**src/rtl/lsu_if.sv**
```systemverilog
// ----------------------------------------------------------------------------
// lsu_if
// Bundles the core-side request signals and the data-memory bus of the
// load/store unit.
//   slave  : the LSU itself (takes requests, drives the memory bus)
//   master : the surrounding core + memory (drives requests, answers the bus)
// Signals
//   req_valid/req_we/funct3/addr/wdata : access in execute stage
//   stall, rdata, rdata_valid          : core hold and load writeback
//   err_valid, err_code                : aborted-access pulse and cause
//   mem_req/mem_we/mem_addr/mem_be/mem_wdata : word-aligned memory request
//   mem_ready, mem_rdata               : memory completion and read word
// ----------------------------------------------------------------------------
interface lsu_if #(
    parameter int DATA_WIDTH = 32
);
    logic                    req_valid;
    logic                    req_we;
    logic [2:0]              funct3;
    logic [DATA_WIDTH-1:0]   addr;
    logic [DATA_WIDTH-1:0]   wdata;
    logic                    stall;
    logic [DATA_WIDTH-1:0]   rdata;
    logic                    rdata_valid;
    logic                    err_valid;
    logic [1:0]              err_code;
    logic                    mem_req;
    logic                    mem_we;
    logic [DATA_WIDTH-1:0]   mem_addr;
    logic [3:0]              mem_be;
    logic [DATA_WIDTH-1:0]   mem_wdata;
    logic                    mem_ready;
    logic [DATA_WIDTH-1:0]   mem_rdata;

    modport slave (
        input  req_valid, req_we, funct3, addr, wdata, mem_ready, mem_rdata,
        output stall, rdata, rdata_valid, err_valid, err_code,
               mem_req, mem_we, mem_addr, mem_be, mem_wdata
    );

    modport master (
        output req_valid, req_we, funct3, addr, wdata, mem_ready, mem_rdata,
        input  stall, rdata, rdata_valid, err_valid, err_code,
               mem_req, mem_we, mem_addr, mem_be, mem_wdata
    );
endinterface

```
**src/rtl/lsu.sv**
```systemverilog
// ----------------------------------------------------------------------------
// lsu
// Load/store unit between the ALU and a variable-latency data memory.
// Issues word-aligned requests with byte enables, aligns and extends load
// data, stalls the core while an access is in flight, and reports
// misaligned / illegal-funct3 / timeout errors as one-cycle pulses.
// Ports
//   clk  : clock
//   rst  : synchronous reset, active-high
//   bus  : lsu_if.slave (core request side + memory bus)
// Parameters
//   DATA_WIDTH     : data/address width (32 only)
//   TIMEOUT_CYCLES : REQ cycles without mem_ready before a timeout error
// ----------------------------------------------------------------------------
module lsu #(
    parameter int DATA_WIDTH     = 32,
    parameter int TIMEOUT_CYCLES = 255
) (
    input  logic  clk,
    input  logic  rst,
    lsu_if.slave  bus
);

    typedef enum logic [1:0] {IDLE, REQ, DONE, ERR} state_t;

    localparam logic [7:0] CNT_LAST = 8'(TIMEOUT_CYCLES - 1);

    state_t      state_q, state_d;
    logic [7:0]  cnt_q, cnt_d;
    logic [1:0]  err_code_d;
    logic        illegal, misaligned;
    logic [2:0]  f3_q;
    logic [1:0]  off_q;

    // Byte enables for the access size at the given byte offset.
    function automatic logic [3:0] byte_en(input logic [1:0] size, input logic [1:0] off);
        case (size)
            2'b00:   return 4'b0001 << off;
            2'b01:   return 4'b0011 << {off[1], 1'b0};
            default: return 4'b1111;
        endcase
    endfunction

    // Replicate store data across all lanes so the memory picks it via mem_be.
    function automatic logic [DATA_WIDTH-1:0] store_lanes(input logic [1:0] size,
                                                          input logic [DATA_WIDTH-1:0] wd);
        case (size)
            2'b00:   return {4{wd[7:0]}};
            2'b01:   return {2{wd[15:0]}};
            default: return wd;
        endcase
    endfunction

    // Select the addressed byte/half and extend; funct3[2] selects zero-extension.
    function automatic logic [DATA_WIDTH-1:0] load_extend(input logic [2:0] f3,
                                                          input logic [1:0] off,
                                                          input logic [DATA_WIDTH-1:0] word);
        logic signed [7:0]  b;
        logic signed [15:0] h;
        b = word[{off, 3'b000} +: 8];
        h = word[{off[1], 4'b0000} +: 16];
        case (f3[1:0])
            2'b00: begin
                if (f3[2]) return DATA_WIDTH'($unsigned(b));
                else       return DATA_WIDTH'(b);
            end
            2'b01: begin
                if (f3[2]) return DATA_WIDTH'($unsigned(h));
                else       return DATA_WIDTH'(h);
            end
            default: return word;
        endcase
    endfunction

    always_comb begin
        // Reserved sizes, and unsigned variants that only exist for loads.
        illegal    = (bus.funct3 == 3'b011) || (bus.funct3[2:1] == 2'b11) ||
                     (bus.req_we && bus.funct3[2]);
        misaligned = ((bus.funct3[1:0] == 2'b01) && bus.addr[0]) ||
                     ((bus.funct3[1:0] == 2'b10) && (bus.addr[1:0] != 2'b00));
    end

    always_comb begin
        state_d    = state_q;
        cnt_d      = cnt_q;
        err_code_d = 2'b00;
        case (state_q)
            IDLE: begin
                if (bus.req_valid) begin
                    if (illegal) begin
                        state_d    = ERR;
                        err_code_d = 2'b11;
                    end else if (misaligned) begin
                        state_d    = ERR;
                        err_code_d = 2'b01;
                    end else begin
                        state_d = REQ;
                        cnt_d   = 8'd0;
                    end
                end
            end
            REQ: begin
                if (bus.mem_ready) begin
                    state_d = DONE;
                end else if (cnt_q == CNT_LAST) begin
                    state_d    = ERR;
                    err_code_d = 2'b10;
                end else begin
                    cnt_d = cnt_q + 8'd1;
                end
            end
            DONE:    state_d = IDLE;
            ERR:     state_d = IDLE;
            default: state_d = IDLE;
        endcase
    end

    // Stall is the only combinational output: it must cover the accept cycle.
    assign bus.stall = ((state_q == IDLE) && bus.req_valid) || (state_q == REQ);

    always_ff @(posedge clk) begin
        if (rst) begin
            state_q         <= IDLE;
            cnt_q           <= 8'd0;
            f3_q            <= 3'b000;
            off_q           <= 2'b00;
            bus.mem_req     <= 1'b0;
            bus.mem_we      <= 1'b0;
            bus.mem_addr    <= '0;
            bus.mem_be      <= 4'b0000;
            bus.mem_wdata   <= '0;
            bus.rdata       <= '0;
            bus.rdata_valid <= 1'b0;
            bus.err_valid   <= 1'b0;
            bus.err_code    <= 2'b00;
        end else begin
            state_q         <= state_d;
            cnt_q           <= cnt_d;
            bus.mem_req     <= (state_d == REQ);
            bus.err_valid   <= (state_d == ERR);
            bus.err_code    <= err_code_d;
            bus.rdata_valid <= (state_q == REQ) && bus.mem_ready && !bus.mem_we;
            if ((state_q == IDLE) && (state_d == REQ)) begin
                bus.mem_we    <= bus.req_we;
                bus.mem_addr  <= {bus.addr[DATA_WIDTH-1:2], 2'b00};
                bus.mem_be    <= byte_en(bus.funct3[1:0], bus.addr[1:0]);
                bus.mem_wdata <= store_lanes(bus.funct3[1:0], bus.wdata);
                f3_q          <= bus.funct3;
                off_q         <= bus.addr[1:0];
            end
            // Load data is captured on the completing edge; rdata holds afterwards.
            if ((state_q == REQ) && bus.mem_ready && !bus.mem_we)
                bus.rdata <= load_extend(f3_q, off_q, bus.mem_rdata);
        end
    end

endmodule

```
**src/flat_wrapper.sv**
```systemverilog
// flat-port wrapper written by rule: the top's interface ports become plain ports
module lsu_flat 
#(
    parameter int DATA_WIDTH     = 32,
    parameter int TIMEOUT_CYCLES = 255
)
  (clk, rst, bus_req_valid, bus_req_we, bus_funct3, bus_addr, bus_wdata, bus_mem_ready, bus_mem_rdata, bus_stall, bus_rdata, bus_rdata_valid, bus_err_valid, bus_err_code, bus_mem_req, bus_mem_we, bus_mem_addr, bus_mem_be, bus_mem_wdata);
  lsu_if #(.DATA_WIDTH(DATA_WIDTH)) bus_i ();
  input  logic clk;
  input  logic rst;
  input wire logic [$bits(bus_i.req_valid)-1:0] bus_req_valid;
  input wire logic [$bits(bus_i.req_we)-1:0] bus_req_we;
  input wire logic [$bits(bus_i.funct3)-1:0] bus_funct3;
  input wire logic [$bits(bus_i.addr)-1:0] bus_addr;
  input wire logic [$bits(bus_i.wdata)-1:0] bus_wdata;
  input wire logic [$bits(bus_i.mem_ready)-1:0] bus_mem_ready;
  input wire logic [$bits(bus_i.mem_rdata)-1:0] bus_mem_rdata;
  output wire logic [$bits(bus_i.stall)-1:0] bus_stall;
  output wire logic [$bits(bus_i.rdata)-1:0] bus_rdata;
  output wire logic [$bits(bus_i.rdata_valid)-1:0] bus_rdata_valid;
  output wire logic [$bits(bus_i.err_valid)-1:0] bus_err_valid;
  output wire logic [$bits(bus_i.err_code)-1:0] bus_err_code;
  output wire logic [$bits(bus_i.mem_req)-1:0] bus_mem_req;
  output wire logic [$bits(bus_i.mem_we)-1:0] bus_mem_we;
  output wire logic [$bits(bus_i.mem_addr)-1:0] bus_mem_addr;
  output wire logic [$bits(bus_i.mem_be)-1:0] bus_mem_be;
  output wire logic [$bits(bus_i.mem_wdata)-1:0] bus_mem_wdata;
  assign bus_i.req_valid = bus_req_valid;
  assign bus_i.req_we = bus_req_we;
  assign bus_i.funct3 = bus_funct3;
  assign bus_i.addr = bus_addr;
  assign bus_i.wdata = bus_wdata;
  assign bus_i.mem_ready = bus_mem_ready;
  assign bus_i.mem_rdata = bus_mem_rdata;
  assign bus_stall = bus_i.stall;
  assign bus_rdata = bus_i.rdata;
  assign bus_rdata_valid = bus_i.rdata_valid;
  assign bus_err_valid = bus_i.err_valid;
  assign bus_err_code = bus_i.err_code;
  assign bus_mem_req = bus_i.mem_req;
  assign bus_mem_we = bus_i.mem_we;
  assign bus_mem_addr = bus_i.mem_addr;
  assign bus_mem_be = bus_i.mem_be;
  assign bus_mem_wdata = bus_i.mem_wdata;
  lsu #(.DATA_WIDTH(DATA_WIDTH), .TIMEOUT_CYCLES(TIMEOUT_CYCLES)) u_core (.clk(clk), .rst(rst), .bus(bus_i));
endmodule
```
**config.mk**
```make
export PLATFORM = asap7
export DESIGN_NAME = lsu_flat
export DESIGN_NICKNAME = d
export VERILOG_FILES = /design/src/rtl/lsu_if.sv /design/src/rtl/lsu.sv /design/src/flat_wrapper.sv
export SDC_FILE = /design/constraint.sdc
export NUM_CORES = 1
export LEC_CHECK = 0
export BUFFER_PORTS_ARGS = -buffer_cell BUFx2_ASAP7_75t_R
export CAP_MARGIN = 0
export CORE_MARGIN = 1
export CORE_UTILIZATION = 55
export CORNER = TC
export CTS_CLUSTER_SIZE = 8
export DETAILED_ROUTE_END_ITERATION = 8
export HOLD_SLACK_MARGIN = 6.0
export PLACE_DENSITY = 0.85
export SLEW_MARGIN = 25
export SYNTH_ARGS = -nofsm -noshare
export SYNTH_HDL_FRONTEND = slang
export SYNTH_SLANG_ARGS = --single-unit
```
**constraint.sdc**
```tcl
# times in ps, capacitances in fF
create_clock -name clk -period 513 [get_ports clk]
set_input_delay 76.95 -clock clk [delete_from_list [all_inputs] [get_ports clk]]
set_output_delay 76.95 -clock clk [all_outputs]
set_load 1 [all_outputs]
```
==> results of run 1 <==
-- layout make-up --
cell class	instances	area (sq um)	share of cell area [%]
Timing Repair Buffer	213	15.8	15.1
Clock inverter	3	0.219	0.209
Clock buffer	29	5.39	5.15
Tap cell	90	2.62	2.51
Multi-Input combinational cell	373	40.4	38.6
Sequential cell	119	34.7	33.2
Tie cell	2	0.0875	0.0836
Inverter	123	5.45	5.21
-- stage by stage --
stage	hold slack, ps	util, %	instances
floorplan	57.5	-	663
global placement	59.7	65.9	920
detailed placement	60.2	65.9	920
CTS	22.5	69.7	952
global route	20.0	69.7	952
finish	24.7	69.7	952
-- cells in the final DEF (no fill, tap or decap), types with 2 or more instances in the layout --
cell,synthesis,routed
AOI221x1,25,25
AO221x1,16,16
AND2x2,32,32
OR2x2,4,4
BUFx4f,4,3
INVx3,0,3
TIELOx1,1,2
INVx2,4,5
BUFx3,10,3
AOI22x1,2,2
OR3x1,5,5
OA211x2,80,80
AND4x1,2,2
AO21x1,40,39
NOR2x1,9,9
AOI21x1,9,9
AO32x1,2,2
BUFx2,24,211
OAI21x1,4,4
NAND2x1,97,97
DFFHQNx1,119,119
OA21x2,17,17
AO31x2,2,2
AND3x2,2,2
AND3x1,13,13
OR4x1,5,5
INVx1,119,118
BUFx10,0,22
AND5x1,2,2
-- worst max-delay path by stage --
stage	to	cells past startpoint
2_1_floorplan	u_core.cnt_q[3]	6
3_3_place_gp	u_core.bus.rdata[0]	4
3_5_place_dp	u_core.bus.rdata[6]	4
4_1_cts	bus_stall	4
5_1_grt	bus_stall	4
6_report	bus_stall	4
-- sequential cells by signal (all words and copies together), names as in the netlist --
name / flops
u_core.bus.mem_req: 1
u_core.bus.err_valid: 1
u_core.bus.rdata: 32
u_core.bus.mem_addr: 30
u_core.off_q: 2
u_core.bus.mem_be: 4
u_core.cnt_q: 8
u_core.state_q: 2
u_core.bus.mem_we: 1
u_core.bus.mem_wdata: 32
u_core.bus.rdata_valid: 1
u_core.f3_q: 3
u_core.bus.err_code: 2
-- power by group through the flow --
stage | sequential [mW] | clock [mW] | combinational [mW]
2_1_floorplan | 0.322 | 0 | 0.0926
3_3_place_gp | 0.325 | 0 | 0.127
3_5_place_dp | 0.325 | 0 | 0.128
4_1_cts | 0.318 | 0.327 | 0.129
5_1_grt | 0.318 | 0.335 | 0.135
6_report | 0.317 | 0.325 | 0.129
-- worst max-delay path, cell delays in order, from the launching register on --
cell      delay [ps]
DFFHQNx1          76
NAND3x1           29
OA21x2            34
INVx1             11
BUFx2             20
-- layer usage --
| metal | vias up | wire length (um) | global-route usage [%] |
|---|---|---|---|
| M2 | 3440 | 640 | 22.6 |
| M4 | 158 | 238 | 4.90 |
| M1 | 2614 | - | - |
| M3 | 500 | 873 | 21.1 |
| M6 | 0 | 0 | 0 |
| M7 | - | 0 | 0 |
| M5 | 2 | 148 | 5.56 |
-- cell families after synthesis --
group,Yosys count
compound gates,198
other cells,1
simple gates,175
buf+inv,169
flops,119
==> results.cfg, run 1 <==
[status]
status = complete, no violations

[routing]
postRouteAntennaNets = 0
routedWlPerCell_um = 2.00
num_vias = 6714
routed_wirelength_um = 1900
drt_iter0_markers = 186
drc = 0
first_pass_iters = 4
viasPerCell = 7.05

[synthesis]
synthXorXnorAreaFrac_pct = 0
synth_top_area_share_pct = 40.8
synth_top_flop_cell = DFFHQNx1
synth-simple-area-share_pct = 18.5
syn_inst = 662
syn_area_sq_um = 85.0
yosys-top-cells-count = DFFHQNx1 (119), INVx1 (119), NAND2x1 (97)
synth_top_cell_by_area = DFFHQNx1
yosys-top-cells-area = DFFHQNx1 (41%), OA211x2 (11%), NAND2x1 (10%)
synth-compound-area-share_pct = 29.1
async_reset_ff_share_pct = 0
synth-seq-cells = 119
yosysWarningCount = 1
synth_comb_area_leader = compound AO/OA/AOI/OAI gates
ys_seq_area_share_pct = 40.8
synth.distinct_cells = 34
synth_adder_area_share_pct = 0
syn_avg_cell_area_sq_um = 0.128

[min_path]
whs_endpoint = u_core.bus.rdata[18]
hold_depth = 3
hp-start = bus_mem_rdata[18]
hp-class = in -> reg

[sta]
finalCriticalPeriod_ps = 330
maxSlewHeadroom_pct = 50.4
clock.fmax_ghz = 3.03
setup_tns_ps = 0
setup_viol = 0
worst_slew_pin_slew_ps = 159
layout_worst_path_cycle_share_pct = 64.4
rsz0062_at_grt = no
final_max_slew_viol_count = 0
worst_slack_ps = 183
fin_skew_ps = 5.16
hold_viol = 0

[run]
maxCapViolCount = 0

[worst_setup_path]
critical_path_class = reg -> out
r2r-start = u_core.state_q[1]
critical_path_required_ps = 436
startpoint = u_core.state_q[1]
start_kind = flip-flop
path_max_fanout = 7
crit_path_end_kind = output port
rr_endpoint = u_core.bus.rdata[2]
cp.arrival_ps = 253
regToRegSetupSlack_ps = 191
rr_worst_depth = 5

[power_and_ir_drop]
p_comb_share_pct = 16.7
p_leak_nw = 94.4
switching_share_pct = 24.3
peakVddDrop_mv = 2.68
total_power_uw = 771
power_density_mw_per_mm2 = 7360
intPower_uw = 584
clockPowerShare_pct = 42.1
switching_power_uw = 187
p_seq_share_pct = 41.2

[clock_network]
cts_tree = done
postCtsSetupRepairBufs = 0
postCtsHoldBufs = 0
cts_root_buf = BUFx4
ctsLongestPathBuffers = 2
clk_pin_slew_ps = 14
cts_resized = 0
cts_sinks = 119
clock_latency_ps = 82
cts-htree-levels = 4
numCtsBuffers = 17

[die]
die_h_um = 14.4
die_w_um = 14.4
die_area_sq_um = 208
io_pins = 211
rows = 45
initial_core_util_pct = 56.5
core-area_sq_um = 150

[placement]
placed_area_sq_um = 99.1
dpl_worst_slack_ps = 130
dp_hpwl_um = 1460
portBuffers = 208
place.gp.congestion = 0.593

[global_route]
grt_start_max_net_pins = 59
first_global_vias = 6436
grt.total_usage_pct = 11.0
grt_remaining_overflow = 0
grt_pass1_wl_um = 3010

[layout]
syn_to_final_growth_pct = 23.2
final_layout_size_suffix_gt1_share_pct = 45.2
antennaDiodeCount = 0
fin_nets = 953
fillers = 753
final_area_sq_um = 105
Note: power is estimated with default switching activity, not from simulation.
==> run 2, diff against run 1 <==
ABC_AREA = 1   (was default)
CORE_UTILIZATION = 54   (was 55)
PLACE_DENSITY = 0.83   (was 0.85)
clock period = 320 ps   (was 513 ps; I/O delays follow)
==> results.cfg, run 2 <==
[status]
status = complete, no violations

[die]
die_w_um = 15.2
io_pins = 211
rows = 48
die_area_sq_um = 230
core-area_sq_um = 170
die_h_um = 15.2
initial_core_util_pct = 55.1

[sta]
worst_slack_ps = 16.5
setup_tns_ps = 0
layout_worst_path_cycle_share_pct = 94.8
fin_skew_ps = 4.75
worst_slew_pin_slew_ps = 242
hold_viol = 0
final_max_slew_viol_count = 0
clock.fmax_ghz = 3.29
finalCriticalPeriod_ps = 303
setup_viol = 0
rsz0062_at_grt = no
maxSlewHeadroom_pct = 24.4

[synthesis]
syn_inst = 798
synth_top_area_share_pct = 37.0
syn_area_sq_um = 93.8
synth.distinct_cells = 28
yosys-top-cells-area = DFFHQNx1 (37%), AOI21x1 (14%), OA21x2 (9.6%)
synth-seq-cells = 119
synth_top_flop_cell = DFFHQNx1
ys_seq_area_share_pct = 37.0
synthMostInstantiatedCell = INVx1
yosysWarningCount = 1
synth_top_cell_by_area = DFFHQNx1
syn_avg_cell_area_sq_um = 0.118
async_reset_ff_share_pct = 0
yosys-top-cells-count = INVx1 (173), DFFHQNx1 (119), AOI21x1 (116)

[worst_setup_path]
start_kind = flip-flop
path_cells = AND3x4, INVx1, BUFx3, NAND2x1, BUFx2
critical_path_required_ps = 272
critPathMaxStageDelay_ps = 57
crit_path_end_kind = output port
critical_path_class = reg -> out
path_max_fanout = 11
cp.arrival_ps = 256
critPathSlowestCell = DFFHQNx1

[routing]
first_pass_iters = 4
wl_m2_um = 758
postRouteAntennaNets = 0
drc = 0
viasPerCell = 6.60
routedWlPerCell_um = 1.89
dr_wl_m4_um = 273
drt_iter0_markers = 171
num_vias = 7715
wl_m3_um = 1050
routed_wirelength_um = 2210

[global_route]
grt_start_max_net_pins = 79
grt_remaining_overflow = 0
grt_pass1_wl_um = 3470
first_global_vias = 7380
grt.total_usage_pct = 11.7

[clock_network]
cts_tree = done
cts-htree-levels = 4
ctsLongestPathBuffers = 2
cts_root_buf = BUFx4
numCtsBuffers = 17
clk_pin_slew_ps = 14
cts_sinks = 119
clock_latency_ps = 82

[power_and_ir_drop]
intPower_uw = 932
peakVddDrop_mv = 4.74
total_power_mw = 1.25
switching_power_uw = 321
switching_share_pct = 25.6
power_density_mw_per_mm2 = 10500
clockPowerShare_pct = 41.4
p_leak_nw = 112
p_seq_share_pct = 39.1
p_comb_share_pct = 19.5

[run]
maxCapViolCount = 0

[placement]
portBuffers = 208
placed_area_sq_um = 109
dpl_worst_slack_ps = 28.5
dp_hpwl_um = 1580
place.gp.congestion = 0.611

[layout]
final_area_sq_um = 120
reg_top3 = u_core.bus.mem_wdata: 32 flops, u_core.bus.rdata: 32 flops, u_core.bus.mem_addr: 30 flops
antennaDiodeCount = 0
finish.utilization_pct = 70.5
layout_common_cells = BUFx2 (278), INVx1 (173), DFFHQNx1 (119)
fin_nets = 1165
final_layout_size_suffix_gt1_share_pct = 43.2
syn_to_final_growth_pct = 27.8
final_common_cell = BUFx2

[min_path]
hp-class = in -> reg
-- run 2: repair_timing --
item                                    CTS  global route
hold buffers                             68             0
endpoints found under the setup margin    1             0
setup buffers                             1             0
endpoints found under the hold margin    68             0
resized for setup                         2             0
-- run 2: cell type report --
cell class              count  area [sq um]
tie cells                   2        0.0875
well taps                  96          2.80
clock buffers              27          5.22
multi-input cells         450          46.5
fillers                   809          50.2
inverters                 173          7.57
flip-flops and latches    119          34.7
repair buffers            298          22.7
clock inverters             4         0.292
-- run 2: worst paths after layout --
check | cells past startpoint | slack (ps) | end | start
hold / removal | 4 | 9 | u_core.bus.mem_wdata[12] | bus_wdata[12]
hold reg to reg | 2 | 66 | u_core.bus.rdata[19] | u_core.bus.rdata[19]
setup reg to reg | 6 | 38 | u_core.bus.rdata[22] | u_core.state_q[1]
setup / recovery | 5 | 17 | bus_stall | u_core.state_q[0]
-- run 2: logic make-up (layout without fill, tap and decap cells) --
| kind of cell | count (synthesis) | count (layout) | share of synthesized area (%) |
|---|---|---|---|
| buffers and inverters | 228 | 502 | 13.5 |
| AND/OR/NAND/NOR | 133 | 133 | 12.8 |
| flip-flops | 119 | 119 | 37.0 |
| AO/OA/AOI/OAI | 314 | 314 | 36.1 |
| XOR/XNOR | 3 | 3 | 0.513 |
| other | 1 | 2 | 0.0466 |
-- run 2: metrics by stage --
step,std cells,hold slack (ps)
2_1_floorplan,799,57.8
3_3_place_gp,1069,65.8
3_5_place_dp,1069,65.9
4_1_cts,1169,6.05
5_1_grt,1169,6.12
6_report,1169,8.90
-- run 2: layer usage --
layer  track usage (%)  part of all wire [%]
M6                   0                     0
M3                22.8                    48
M2                25.0                    34
M4                4.86                    12
M7                   0                     0
M5                4.70                   5.5
-- run 2: power by group through the flow --
stage               Sequential [mW]  Combinational, mW  Clock [mW]
floorplan                     0.501              0.163           0
global placement              0.503              0.225           0
detailed placement            0.503              0.226           0
CTS                           0.490              0.242       0.521
global route                  0.490              0.256       0.536
finish                        0.490              0.245       0.519
-- run 2: worst max-delay path: cells and delay by family, from the launching register on --
| kind | cells | cell delay, ps |
|---|---|---|
| buf+inv | 3 | 64 |
| flops | 1 | 57 |
| simple gates | 2 | 51 |
==> run 3, diff against run 2 <==
CORE_UTILIZATION = 55   (was 54)
CTS_BUF_LIST = BUFx8_ASAP7_75t_R   (was default)
PLACE_DENSITY = 0.84   (was 0.83)
==> results.cfg, run 3 (synthesis gave the netlist of run 2 again) <==
[status]
status = complete, no violations

[power_and_ir_drop]
clockPowerShare_pct = 37.0
p_comb_share_pct = 20.0
intPower_uw = 832
p_seq_share_pct = 43.0
total_power_mw = 1.14
p_leak_nw = 105
peakVddDrop_mv = 3.16
power_density_mw_per_mm2 = 10000
switching_power_uw = 306
switching_share_pct = 26.9

[layout]
antennaDiodeCount = 0
final_common_cell = BUFx2
fin_nets = 1096
layout_common_cells = BUFx2 (207), INVx1 (173), DFFHQNx1 (119)
layout.cells.non_filler = 1099
final_layout_size_suffix_gt1_share_pct = 39.2
final_area_sq_um = 114
fillers = 923
syn_to_final_growth_pct = 21.2
reg_top3 = u_core.bus.mem_wdata: 32 flops, u_core.bus.rdata: 32 flops, u_core.bus.mem_addr: 30 flops
finish.utilization_pct = 67.4

[sta]
holdWs_ps = 11.6
rsz0062_at_grt = no
clock.fmax_ghz = 3.22
setup_viol = 0
layout_worst_path_cycle_share_pct = 97.1
final_max_slew_viol_count = 0
worst_slack_ps = 9.32
fin_skew_ps = 7.62
worst_slew_pin_slew_ps = 253
hold_viol = 0
finalCriticalPeriod_ps = 311
maxSlewHeadroom_pct = 21.0
setup_tns_ps = 0

[placement]
dp_hpwl_um = 1550
placed_area_sq_um = 109
dpl_worst_slack_ps = 18.2
dp.cells = 1069
place.gp.congestion = 0.602
portBuffers = 208

[global_route]
first_global_vias = 6960
grt_remaining_overflow = 0
grt_start_max_net_pins = 93
top_usage_layer = M2
globalRoutem3Util_pct = 20.7
use_m2_pct = 25.0
grtUsagem4_pct = 4.61
grt.total_usage_pct = 11.1
grt_pass1_wl_um = 3280

[clock_network]
cts_root_buf = BUFx8
postCtsHoldBufs = 0
cts_tree = done
numCtsBuffers = 17
ctsLongestPathBuffers = 2
cts-htree-levels = 4
clk_pin_slew_ps = 15
postCtsSetupRepairBufs = 0
clock_latency_ps = 65
cts_sinks = 119

[routing]
dr_wl_m4_um = 257
routedWlPerCell_um = 1.87
wl_m2_um = 746
drc = 0
drt_iter0_markers = 179
viasPerCell = 6.62
postRouteAntennaNets = 0
first_pass_iters = 4
wl_m3_um = 942
routed_wirelength_um = 2060
num_vias = 7274

[worst_setup_path]
critical_path_class = reg -> out
start_kind = flip-flop
critical_path_required_ps = 272
path_max_fanout = 11
cp.arrival_ps = 263
crit_path_end_kind = output port
regToRegSetupSlack_ps = 30

[die]
die_area_sq_um = 227
rows = 48
io_pins = 211
die_w_um = 15.1
initial_core_util_pct = 55.6
core-area_sq_um = 169
die_h_um = 15.1

[min_path]
hp-class = in -> reg

[run]
maxCapViolCount = 0
-- run 3: cell types whose count changed in the layout (fill, tap and decap cells not counted), sizes merged --
cell / delta
BUF: -73
INV: +3
-- run 3: area by class of cell --
type	count	area [sq um]	area share (%)
clock inverter	7	0.525	0.462
tap	96	2.80	2.46
inverter	173	7.57	6.66
sequential	119	34.7	30.5
tie	2	0.0875	0.0769
clock buffer	23	4.02	3.54
timing repair buffer	229	17.5	15.4
multi-input combinational	450	46.5	40.9
-- run 3: path summary, 6_finish.rpt --
check                                     startpoint              endpoint  cells after the start
worst max register to register       u_core.off_q[1]  u_core.bus.rdata[29]                      5
worst min register to register  u_core.bus.rdata[18]  u_core.bus.rdata[18]                      2
worst min-delay path               bus_mem_rdata[19]  u_core.bus.rdata[19]                      3
worst max-delay path               u_core.state_q[1]             bus_stall                      5
-- run 3: power groups by stage --
stage | clock, mW | combinational (mW) | sequential, mW
final | 0.422 | 0.227 | 0.490
after global routing | 0.439 | 0.238 | 0.490
after CTS | 0.425 | 0.226 | 0.490
after detailed placement | 0 | 0.225 | 0.503
after global placement | 0 | 0.224 | 0.503
after floorplan | 0 | 0.163 | 0.501
-- run 3: timing repair --
item,4_1_cts,5_1_grt
gates resized for setup,2,0
endpoints found under the hold margin,0,0
setup endpoints to repair,1,0
-- run 3: critical path, stage by stage (launching register included) --
cell and delay [ps]:
DFFHQNx1 70, AND3x4 45, INVx1 14, BUFx3 28, NAND2x1 15, BUFx2 22
-- run 3: layer usage --
layer  share of wire (%)  vias to the layer above
M1                     -                     2943
M7                     0                        -
M4                    13                      132
M2                    36                     3708
M3                    46                      491
M6                     0                        0
M5                   5.3                        0
